`src/rtl/mem_arbiter_pkg.sv`:
```
// Shared types and defaults for the IF/MEM single-port memory arbiter.
package mem_arbiter_pkg;

   localparam int unsigned MEM_ARB_ADDR_W     = 32;
   localparam int unsigned MEM_ARB_DATA_W     = 32;
   localparam int unsigned STARVE_MAX_DEFAULT = 4;

   typedef enum logic [1:0] {
      IDLE     = 2'd0,
      BUSY_IF  = 2'd1,
      BUSY_MEM = 2'd2
   } mem_arb_state_t;

   // Latched winning request, held on the o_ram_* outputs for the whole transaction.
   typedef struct packed {
      logic                      we;
      logic [MEM_ARB_ADDR_W-1:0] addr;
      logic [MEM_ARB_DATA_W-1:0] wrData;
   } mem_arb_req_t;

endpackage

```
`src/rtl/mem_arb_priority.sv`:
```
// Combinational winner select: MEM has priority unless IF has been starved STARVE_MAX times.
module mem_arb_priority
   import mem_arbiter_pkg::*;
#(
   parameter int unsigned STARVE_MAX = STARVE_MAX_DEFAULT
) (
   input  logic       i_if_req,
   input  logic       i_mem_req,
   input  logic [3:0] i_starve_cnt,
   output logic       o_grant_if,
   output logic       o_grant_mem
);

   localparam logic [3:0] StarveLim = 4'(STARVE_MAX);

   always_comb begin
      o_grant_if  = 1'b0;
      o_grant_mem = 1'b0;
      if (i_if_req && i_mem_req) begin
         if (i_starve_cnt < StarveLim) begin
            o_grant_mem = 1'b1;
         end else begin
            o_grant_if = 1'b1;
         end
      end else if (i_if_req) begin
         o_grant_if = 1'b1;
      end else if (i_mem_req) begin
         o_grant_mem = 1'b1;
      end
   end

endmodule

```
`src/rtl/mem_arbiter.sv`:
```
// Arbitrates the IF fetch port and MEM load/store port onto one single-port memory.
// Optional MEM_ARB_PERF_EN adds stall/conflict performance counters.
module mem_arbiter
   import mem_arbiter_pkg::*;
#(
   // The latched-request struct is sized by the package widths; overrides must match.
   parameter int unsigned ADDR_W     = MEM_ARB_ADDR_W,
   parameter int unsigned DATA_W     = MEM_ARB_DATA_W,
   parameter int unsigned STARVE_MAX = STARVE_MAX_DEFAULT
) (
   input  logic              i_clk,
   input  logic              i_reset,
   input  logic              i_if_req,
   input  logic [ADDR_W-1:0] i_if_addr,
   output logic [DATA_W-1:0] o_if_instr,
   output logic              o_if_done,
   input  logic              i_mem_req,
   input  logic              i_mem_we,
   input  logic [ADDR_W-1:0] i_mem_addr,
   input  logic [DATA_W-1:0] i_mem_wrData,
   output logic [DATA_W-1:0] o_mem_rdData,
   output logic              o_mem_done,
   output logic              o_ram_req,
   output logic              o_ram_we,
   output logic [ADDR_W-1:0] o_ram_addr,
   output logic [DATA_W-1:0] o_ram_wrData,
   input  logic              i_ram_ack,
   input  logic [DATA_W-1:0] i_ram_rdData
`ifdef MEM_ARB_PERF_EN
   ,
   output logic [31:0]       o_perf_ifStall,
   output logic [31:0]       o_perf_conflict
`endif
);

   localparam logic [3:0] StarveLim = 4'(STARVE_MAX);

   mem_arb_state_t    state_q, state_d;
   mem_arb_req_t      lat_q, lat_d;
   logic [3:0]        starve_q, starve_d;
   logic              ram_req_q, ram_req_d;
   logic              if_done_q, if_done_d;
   logic              mem_done_q, mem_done_d;
   logic [DATA_W-1:0] if_instr_q, if_instr_d;
   logic [DATA_W-1:0] mem_rd_q, mem_rd_d;

   logic if_req_m, mem_req_m;
   logic grant_if, grant_mem;

   // A req seen during its own done cycle is the finished transaction, not a new one.
   assign if_req_m  = i_if_req & ~if_done_q;
   assign mem_req_m = i_mem_req & ~mem_done_q;

   mem_arb_priority #(
      .STARVE_MAX (STARVE_MAX)
   ) u_priority (
      .i_if_req     (if_req_m),
      .i_mem_req    (mem_req_m),
      .i_starve_cnt (starve_q),
      .o_grant_if   (grant_if),
      .o_grant_mem  (grant_mem)
   );

   always_comb begin
      state_d    = state_q;
      lat_d      = lat_q;
      starve_d   = starve_q;
      ram_req_d  = ram_req_q;
      if_done_d  = 1'b0;
      mem_done_d = 1'b0;
      if_instr_d = if_instr_q;
      mem_rd_d   = mem_rd_q;
      case (state_q)
         IDLE: begin
            if (grant_mem) begin
               lat_d.we     = i_mem_we;
               lat_d.addr   = i_mem_addr;
               lat_d.wrData = i_mem_wrData;
               ram_req_d    = 1'b1;
               state_d      = BUSY_MEM;
               if (i_if_req && (starve_q < StarveLim)) begin
                  starve_d = starve_q + 4'd1;
               end
            end else if (grant_if) begin
               lat_d.we     = 1'b0;
               lat_d.addr   = i_if_addr;
               lat_d.wrData = '0;
               ram_req_d    = 1'b1;
               state_d      = BUSY_IF;
               starve_d     = '0;
            end
         end
         BUSY_IF: begin
            if (i_ram_ack) begin
               ram_req_d  = 1'b0;
               if_done_d  = 1'b1;
               if_instr_d = i_ram_rdData;
               state_d    = IDLE;
            end
         end
         BUSY_MEM: begin
            if (i_ram_ack) begin
               ram_req_d  = 1'b0;
               mem_done_d = 1'b1;
               if (!lat_q.we) begin
                  mem_rd_d = i_ram_rdData;
               end
               state_d = IDLE;
            end
         end
         default: state_d = IDLE;
      endcase
   end

   always_ff @(posedge i_clk or posedge i_reset) begin
      if (i_reset) begin
         state_q    <= IDLE;
         lat_q      <= '0;
         starve_q   <= '0;
         ram_req_q  <= 1'b0;
         if_done_q  <= 1'b0;
         mem_done_q <= 1'b0;
         if_instr_q <= '0;
         mem_rd_q   <= '0;
      end else begin
         state_q    <= state_d;
         lat_q      <= lat_d;
         starve_q   <= starve_d;
         ram_req_q  <= ram_req_d;
         if_done_q  <= if_done_d;
         mem_done_q <= mem_done_d;
         if_instr_q <= if_instr_d;
         mem_rd_q   <= mem_rd_d;
      end
   end

   assign o_ram_req    = ram_req_q;
   assign o_ram_we     = lat_q.we;
   assign o_ram_addr   = lat_q.addr;
   assign o_ram_wrData = lat_q.wrData;
   assign o_if_done    = if_done_q;
   assign o_mem_done   = mem_done_q;
   assign o_if_instr   = if_instr_q;
   assign o_mem_rdData = mem_rd_q;

`ifdef MEM_ARB_PERF_EN
   logic [31:0] if_stall_q, if_stall_d;
   logic [31:0] conflict_q, conflict_d;

   always_comb begin
      if_stall_d = if_stall_q;
      conflict_d = conflict_q;
      if (if_req_m) begin
         if_stall_d = if_stall_q + 32'd1;
      end
      if ((state_q == IDLE) && if_req_m && mem_req_m) begin
         conflict_d = conflict_q + 32'd1;
      end
   end

   always_ff @(posedge i_clk or posedge i_reset) begin
      if (i_reset) begin
         if_stall_q <= '0;
         conflict_q <= '0;
      end else begin
         if_stall_q <= if_stall_d;
         conflict_q <= conflict_d;
      end
   end

   assign o_perf_ifStall  = if_stall_q;
   assign o_perf_conflict = conflict_q;
`endif

endmodule

```
`config.mk`:
```
export PLATFORM = ihp-sg13g2
export DESIGN_NAME = mem_arbiter
export DESIGN_NICKNAME = d
export VERILOG_FILES = /design/src/rtl/mem_arbiter_pkg.sv /design/src/rtl/mem_arb_priority.sv /design/src/rtl/mem_arbiter.sv
export SDC_FILE = /design/constraint.sdc
export NUM_CORES = 1
export LEC_CHECK = 0
export BUFFER_PORTS_ARGS = -buffer_cell sg13g2_buf_2
export CORE_MARGIN = 22
export CORE_UTILIZATION = 49
export DETAILED_ROUTE_END_ITERATION = 10
export MAX_ROUTING_LAYER = Metal4
export PLACE_DENSITY = 0.82
export REMOVE_ABC_BUFFERS = 1
export SYNTH_ARGS = -nofsm -noshare
export SYNTH_HDL_FRONTEND = slang
export SYNTH_SLANG_ARGS = --single-unit
```
`constraint.sdc`:
```
create_clock -name i_clk -period 3.6 [get_ports i_clk]
set_input_delay 0.72 -clock i_clk [delete_from_list [all_inputs] [get_ports i_clk]]
set_output_delay 0.72 -clock i_clk [all_outputs]
set_load 0.01 [all_outputs]
```
==> results of run 1 <==
## worst register-to-register path, stage by stage (launching register included)
cell and delay (ns):
dfrbpq_1 0.23, nor2b_1 0.08, a21oi_1 0.35, buf_1 0.24
buf_1 0.18, buf_1 0.20, a21oi_1 0.12, a22oi_1 0.09
## cell type report
type / instances / area (um2) / share of cell area (%)
clock buffers: 49 / 1500 / 10.4
clock inverters: 10 / 54.4 / 0.376
inverters: 72 / 392 / 2.71
multi-input cells: 260 / 2910 / 20.1
flip-flops and latches: 138 / 6760 / 46.7
repair buffers: 326 / 2850 / 19.7
## per-layer routing
metal   part of all wire [%]  routed length [um]  up-vias  track usage, %
Metal5                     0                   0        -               -
Metal3                    40               10600       84            13.8
Metal4                   2.8                 745        0           0.573
Metal2                    58               15400     2316            26.5
Metal1                     -                   -     2471               -
## sequential cells by signal (all words and copies together) (netlist names)
name / flops
o_if_instr: 32
o_mem_rdData: 32
o_ram_addr: 32
o_ram_wrData: 32
starve_q: 4
state_q: 2
o_if_done: 1
o_mem_done: 1
o_ram_req: 1
o_ram_we: 1
## logic make-up after synthesis
kind of cell | count (synthesis)
flops | 138
compound gates | 108
buf+inv | 101
simple gates | 87
mux | 65
## power breakdown
part | total, mW | switching, mW | internal (mW)
registers | 3.39 | 0.266 | 3.12
logic | 1.73 | 0.903 | 0.831
clock network | 1.88 | 0.554 | 1.32
## how the worst min path moves through the flow
stage | startpoint | end | slack, ns | cells past startpoint
6_report | o_ram_wrData[14] | o_ram_wrData[14] | 0.29 | 2
5_1_grt | o_ram_wrData[2] | o_ram_wrData[2] | 0.30 | 2
4_1_cts | o_ram_wrData[14] | o_ram_wrData[14] | 0.29 | 2
3_5_place_dp | o_ram_wrData[19] | o_ram_wrData[19] | 0.28 | 2
3_3_place_gp | o_ram_wrData[28] | o_ram_wrData[28] | 0.27 | 2
2_1_floorplan | starve_q[3] | starve_q[3] | 0.26 | 2
## synthesized netlist by cell type, drive strengths merged
cell / n
buf: 29
nand2b: 2
a221oi: 1
o21ai: 39
nand2: 71
or2: 1
and4: 1
inv: 72
nand3b: 2
nor2b: 2
a21oi: 35
nor2: 5
mux2: 65
nand3: 3
dfrbpq: 138
a22oi: 33
==> flow_summary.toml, run 1 <==
[outcome]
status = "finished, violations left"
violations = "max-fanout violations"

[sta]
max_freq_ghz = 0.540
relSlewSlack_pct = 82.6
fin_setup_tns_ns = 0
finClkSkew_ns = 0.00972
hold_violations = 0
fanout_violations = 1
maxSlewViolCount = 0
whs_ns = 0.285
tightest_slew_ns = 0.435
fin_crit_sh_pct = 51.4
setup-violations-final = 0
layout_setup_ws_ns = 1.75
period_needed_ns = 1.85
rsz0062_at_grt = "no"

[floorplanning]
num_rows = 38
initial_core_util_pct = 49.9
ioPinCount = 266
dieHeight_um = 190
dieArea_um2 = 36000
die_w_um = 190
nWellTaps = 0
core_um2 = 20900

[synthesis]
ys_types = 23
yosys.area_share.simple_pct = 6.51
synthTopCellsByArea = "dfrbpq_1, mux2_1, nand2_1, inv_1, a22oi_1"
synth_top_area_share_pct = 64.9
syn-cell-area_um2 = 10400
synth_seq_cells = 138
yosys_warnings = 1
synthMuxAreaShare_pct = 11.4
synthXorXnorAreaFrac_pct = 0
syn-instance-count = 499
yosys.area.top_type = "dfrbpq_1"
yosysSeqAreaShare_pct = 64.9
synth_comb_area_leader = "multiplexers"
synth-compound-area-share_pct = 10.0
syn_area_per_cell_um2 = 20.9

[placed_design]
placedCellCount = 796
place_congestion = 0.759
preCtsSetupSlack_ns = 1.39
placed_area_um2 = 12900
port_buffers = 265
dpl.hpwl_um = 21400

[worst_setup_path]
crit_top_cell = "buf_1"
ff2ff_path_depth = 7
r2r_setup_slack_ns = 1.96
setup.worst_path.start = "i_if_req"
path_depth = 8
worst-path-buf-inv = 4
crit_family = "buffers and inverters"
crit_path_end = "o_ram_addr[26]"
crit_chain = "buf_2, nor2b_1, a21oi_1, buf_1, buf_1, buf_1, a21oi_1, a22oi_1"
path_class = "input port to flip-flop"
cp.arrival_ns = 2.08
worstPathRequired_ns = 3.83
reg2reg_to = "o_ram_addr[26]"
crit_path_top_delay_cell = "a21oi_1"
critPathMaxFanout = 8
cp-end-kind = "flip-flop"
critPathLaunchType = "input port"
critical_path.max_stage_delay_ns = 0.35
reg2reg_from = "o_if_done"

[clock_tree]
cts.clk_slew.worst_paths_ns = 0.02
ctsRootBufferMaster = "buf_8"
htreeDepth = 5
cts_setup_buffers = 0
hold_buffers = 0
cts_resized = 0
clk_latency_ns = 0.37
tritoncts = "done"
clk_path_buf_depth = 3
tritoncts.num_buffers = 49
clock-sinks = 138

[global_routing]
track_usage_pct = 13.6
grt_pass1_wl_um = 39400
antenna_found_initial = 0
grt_pass1_vias = 5208
grt_max_degree = 17
grt_overflow = 0

[drt]
avgRoutedWirePerCell_um = 31.3
routed_wl_um = 26700
antenna_violating_nets_post_route = 0
first_pass_iters = 4
viasPerCell = 5.70
drc = 0
via_count = 4871
drtIter0Drc = 256

[pwr]
p_leak_nw = 533
power.density_nw_per_um2 = 484
vdd_drop_max_mv = 8.26
power.total_mw = 7.00

[final_layout]
antenna_cells = 0
final_cells = 855
fill_cells = 915
final_common_cell = "buf_2"
fin_area_um2 = 14500
drive_above_1_share_pct = 37.4
finish.utilization_pct = 69.2
syn_to_final_growth_pct = 38.8
final_nets = 981
final_cell_mix = "buf_2, dfrbpq_1, inv_1"

[flow_run]
drv_cap = 0

[min_path]
min_path_type = "flip-flop to flip-flop"
No activity file was read; power rests on OpenSTA's default activity.
==> run 2, diff against run 1 <==
- CORE_UTILIZATION: 49 -> 44
- PLACE_DENSITY: 0.82 -> 0.78
- clock period: 3.6 -> 1.7 ns (I/O delays scaled with it)
==> run 2 against run 1 <==
  * Register-to-register slack got worse by 1.5 ns
  * Clock power up 110%
  * Critical path type is now flip-flop to flip-flop
  * Core utilization shrank 6.2 points
  * The flow still finishes with violations (max-fanout violations)
  * Non-clock buffer count grew 8
  * Total power grew 110%
  * Global-route usage fell by 1.7 points
==> flow_summary.toml, run 2 (same netlist as run 1, synthesis figures left out) <==
[sta]
setup-violations-final = 0
finClkSkew_ns = 0.00426
fanout_violations = 1
tightest_slew_ns = 0.244
hold_violations = 0
fin_crit_sh_pct = 72.4
rsz0062_at_grt = "no"
maxSlewViolCount = 0
period_needed_ns = 1.23
max_freq_ghz = 0.813
relSlewSlack_pct = 90.3
fin_setup_tns_ns = 0

[worst_setup_path]
crit_path_top_delay_cell = "dfrbpq_1"
cp.arrival_ns = 1.48
ff2ff_path_depth = 5
crit_family = "buffers and inverters"
r2r_setup_slack_ns = 0.47
worstPathRequired_ns = 1.95
worst-path-buf-inv = 2
setup.worst_path.start = "state_q[1]"
reg2reg_to = "o_mem_rdData[28]"
crit_top_cell = "buf_2"
critical_path.max_stage_delay_ns = 0.23
critPathMaxFanout = 8
path_depth = 5
path_class = "flip-flop to flip-flop"
crit_chain = "nand3b_1, nor2_2, buf_2, buf_2, mux2_1"
reg2reg_from = "state_q[1]"
cp-end-kind = "flip-flop"
critPathLaunchType = "flip-flop"

[final_layout]
antenna_cells = 0
final_common_cell = "buf_2"
syn_to_final_growth_pct = 40.6
drive_above_1_share_pct = 39.4
final_nets = 989
finish.utilization_pct = 63.1
final_cell_mix = "buf_2, dfrbpq_1, inv_1"

[global_routing]
grt_pass1_vias = 5075
grtUsagemetal4_pct = 0
track_usage_pct = 11.9
grt_busiest_layer = "Metal2"
grt_pass1_wl_um = 37200
antenna_found_initial = 0
metal3_usage_pct = 13.1
grt_util_metal2_pct = 22.3
grt_overflow = 0
grt_max_degree = 17

[min_path]
holdCritStartpoint = "i_if_addr[5]"
min_path_cells = 3
hold_path_end = "o_ram_addr[5]"
min_path_type = "input port to flip-flop"

[clock_tree]
cts.clk_slew.worst_paths_ns = 0.03
tritoncts.num_buffers = 49
htreeDepth = 5
ctsRootBufferMaster = "buf_8"
tritoncts = "done"
cts_setup_buffers = 0
clock-sinks = 138
clk_path_buf_depth = 3
cts_resized = 0
clk_latency_ns = 0.37
hold_buffers = 0

[outcome]
violations = "max-fanout violations"
status = "finished, violations left"

[pwr]
clkPwrFrac_pct = 26.8
vdd_drop_max_mv = 16.8
pwr-share-comb_pct = 25.0
p_leak_nw = 668
power.total_mw = 14.8
p_sw_mw = 3.57
p_sw_share_pct = 24.1
p_int_mw = 11.2
power.density_nw_per_um2 = 1010
power_frac_seq_pct = 48.2

[floorplanning]
dieArea_um2 = 39200
initial_core_util_pct = 44.9
core_um2 = 23200
num_rows = 40
dieHeight_um = 198
ioPinCount = 266
nWellTaps = 0
die_w_um = 198

[drt]
avgRoutedWirePerCell_um = 29.6
drc = 0
via_count = 4721
drtIter0Drc = 227
routed_wl_um = 25500
wl_metal3_um = 10700
first_pass_iters = 4
viasPerCell = 5.47
wl_metal4_um = 236
drt-metal2-wl_um = 14600
antenna_violating_nets_post_route = 0

[placed_design]
port_buffers = 265
place_congestion = 0.722
dpl.hpwl_um = 20700

[flow_run]
drv_cap = 0
## run 2: cell count changes in the layout (fill, tap and decap cells not counted), sizes merged
cell  previous run  this run
buf            375       383
## run 2: cell type report
cell class / instances / area [um2]
clock buffer: 49 / 1500
multi-input combinational: 260 / 2910
timing repair buffer: 334 / 3030
clock inverter: 10 / 54.4
inverter: 72 / 392
fill: 1124 / 8570
sequential: 138 / 6760
## run 2: worst reg2reg max path: stages (launching register included)
cell and delay, ns:
dfrbpq_1 0.23, nand3b_1 0.19, nor2_2 0.15, buf_2 0.18, buf_2 0.18, mux2_1 0.18
## run 2: worst max path at each step
stage / to / slack, ns
after floorplan: o_ram_addr[0] / -1.41
after global placement: o_ram_addr[10] / 0.31
after detailed placement: o_ram_wrData[20] / 0.30
after CTS: o_mem_rdData[3] / 0.47
after global routing: o_ram_addr[31] / 0.37
final: o_mem_rdData[28] / 0.47
## run 2: power groups by stage
| stage | Sequential (mW) | Clock, mW | Combinational [mW] |
|---|---|---|---|
| detailed placement | 7.16 | 0 | 3.73 |
| global placement | 7.12 | 0 | 3.66 |
| finish | 7.13 | 3.97 | 3.71 |
| CTS | 7.15 | 4.01 | 3.74 |
| floorplan | 7.42 | 0 | 1.64 |
| global route | 7.26 | 4.17 | 4.05 |
## run 2: through the flow
step | std cells | hold slack [ns] | setup WS, ns | cell area [um2]
global route | 863 | 0.116 | 0.373 | 14700
detailed placement | 804 | 0.276 | 0.305 | 13100
floorplan | 470 | 0.261 | -1.41 | 10100
finish | 863 | 0.144 | 0.470 | 14700
CTS | 863 | 0.120 | 0.473 | 14700
global placement | 804 | 0.272 | 0.306 | 13100
## run 2: per-layer routing
metal / vias to the layer above / share of wire [%]
Metal1: 2489 / -
Metal2: 2186 / 57
Metal4: 0 / 0.92
Metal5: - / 0
Metal3: 46 / 42
==> run 3, diff against run 2 <==
- CORE_UTILIZATION: 44 -> 49
- PLACE_DENSITY: 0.78 -> 0.82
- clock period: 1.7 -> 1.16 ns (I/O delays scaled with it)
==> run 3 against run 2 <==
  * Global-route usage up 2.1 points
  * Critical path type unchanged
  * Hold slack worse by 0.10 ns
  * Design area up 2.1%
  * Critical endpoint is now o_ram_addr[6]
  * The flow still finishes with violations (max-fanout violations)
  * Cell count up 2.8%
==> flow_summary.toml, run 3 (same netlist as run 1, synthesis figures left out) <==
[drt]
wl_metal3_um = 10900
drt-metal2-wl_um = 15900
via_count = 5095
wl_metal4_um = 1080
first_pass_iters = 5
drtIter0Drc = 304
drc = 0
antenna_violating_nets_post_route = 0
avgRoutedWirePerCell_um = 31.5
routed_wl_um = 27900
viasPerCell = 5.74

[floorplanning]
ioPinCount = 266
dieArea_um2 = 36000
nWellTaps = 0
die_w_um = 190
initial_core_util_pct = 49.9
core_um2 = 20900
num_rows = 38
dieHeight_um = 190

[global_routing]
grt_max_degree = 17
antenna_found_initial = 0
grt_pass1_wl_um = 40600
grt_pass1_vias = 5344
grt_overflow = 0
track_usage_pct = 14.0

[worst_setup_path]
cp.arrival_ns = 1.33
reg2reg_from = "starve_q[2]"
critPathMaxFanout = 8
setup.worst_path.start = "starve_q[2]"
critPathLaunchType = "flip-flop"
cp-end-kind = "flip-flop"
path_class = "flip-flop to flip-flop"
worstPathRequired_ns = 1.38

[clock_tree]
htreeDepth = 5
hold_buffers = 0
tritoncts.num_buffers = 49
clk_latency_ns = 0.36
clock-sinks = 138
cts.clk_slew.worst_paths_ns = 0.03
clk_path_buf_depth = 3
tritoncts = "done"
ctsRootBufferMaster = "buf_8"

[pwr]
clkPwrFrac_pct = 26.3
pwr-share-comb_pct = 26.0
power_frac_seq_pct = 47.7
p_int_mw = 16.7
power.density_nw_per_um2 = 1480
p_sw_mw = 5.42
vdd_drop_max_mv = 12.4
p_leak_nw = 517
p_sw_share_pct = 24.5

[final_layout]
final_nets = 1013
final_common_cell = "buf_2"
drive_above_1_share_pct = 41.0
final_cell_mix = "buf_2, dfrbpq_1, inv_1"
antenna_cells = 0
regArea_um2 = 6760
fill_cells = 878
syn_to_final_growth_pct = 43.5
final_cells = 887
multi_input_area_um2 = 2910

[sta]
fin_setup_tns_ns = 0
finClkSkew_ns = 0.00589
rsz0062_at_grt = "no"
fin_crit_sh_pct = 95.4
relSlewSlack_pct = 93.3
max_freq_ghz = 0.904
setup-violations-final = 0
period_needed_ns = 1.11
maxSlewViolCount = 0
tightest_slew_ns = 0.167
hold_violations = 0
fanout_violations = 1

[placed_design]
port_buffers = 265
dpl.hpwl_um = 22300
placedCellCount = 826
place_congestion = 0.759

[outcome]
status = "finished, violations left"
violations = "max-fanout violations"

[min_path]
min_path_type = "input port to flip-flop"
holdCritStartpoint = "i_mem_wrData[29]"

[flow_run]
drv_cap = 0
==> run 3: changes by cell type in the layout (fill, tap and decap cells not counted) <==
cell | previous run | this run
buf_2 | 278 | 291
buf_4 | 1 | 7
buf_8 | 39 | 43
buf_1 | 49 | 50
dfrbpq_1 | 138 | 137
dfrbpq_2 | 0 | 1
==> run 3: critical path, cell delays in order, from the launching register on <==
cell	delay, ns
dfrbpq_1	0.20
or2_1	0.13
a21oi_1	0.15
buf_2	0.17
buf_2	0.14
a21oi_1	0.09
a22oi_1	0.09
==> run 3: routing by layer <==
layer   up-vias  global-route usage [%]  share of wire, %
Metal1     2550                       -                 -
Metal2     2385                    27.4                57
Metal3      160                    14.2                39
Metal4        0                   0.473               3.9
Metal5        -                       -                 0
==> run 3: final timing paths <==
path,to,slack (ns),cells past startpoint
max in group asynchronous,o_mem_rdData[4],0.61,5
max reg2reg,o_ram_addr[6],0.05,6
min in group asynchronous,o_ram_wrData[17],0.21,3
min reg2reg,o_ram_wrData[10],0.28,2
min,o_ram_wrData[29],0.04,3
max,o_ram_addr[6],0.05,6
==> run 3: timing repair <==
action                                 in CTS  in global routing
endpoints found under the hold margin       0                  0
setup buffers                               1                  1
setup endpoints to repair                  10                 28
pin swaps                                   1                  1
resized for setup                           0                  7
==> run 3: metrics by stage <==
step	total power, mW	area, um2	setup slack [ns]	utilization, %	hold slack (ns)
detailed placement	16.3	13400	-0.0868	64.0	0.279
global route	23.0	15000	0.00689	71.6	0.0165
CTS	22.2	14900	0.0136	71.5	0.0211
finish	22.1	15000	0.0538	71.6	0.0414
floorplan	12.8	10100	-1.84	-	0.261
global placement	16.0	13400	-0.0356	64.0	0.274
==> run 3: final cells by class <==
type / count / area share, %
sequential: 138 / 45.2
timing repair buffer: 358 / 22.3
multi-input combinational: 260 / 19.4
clock buffer: 49 / 10.1
inverter: 72 / 2.62
clock inverter: 10 / 0.364
==> run 3: power groups by stage <==
| stage | combinational (mW) | sequential (mW) | clock [mW] |
|---|---|---|---|
| finish | 5.75 | 10.5 | 5.81 |
| CTS | 5.77 | 10.5 | 5.85 |
| global placement | 5.49 | 10.5 | 0 |
| global route | 6.23 | 10.7 | 6.07 |
| floorplan | 2.18 | 10.6 | 0 |
| detailed placement | 5.72 | 10.5 | 0 |
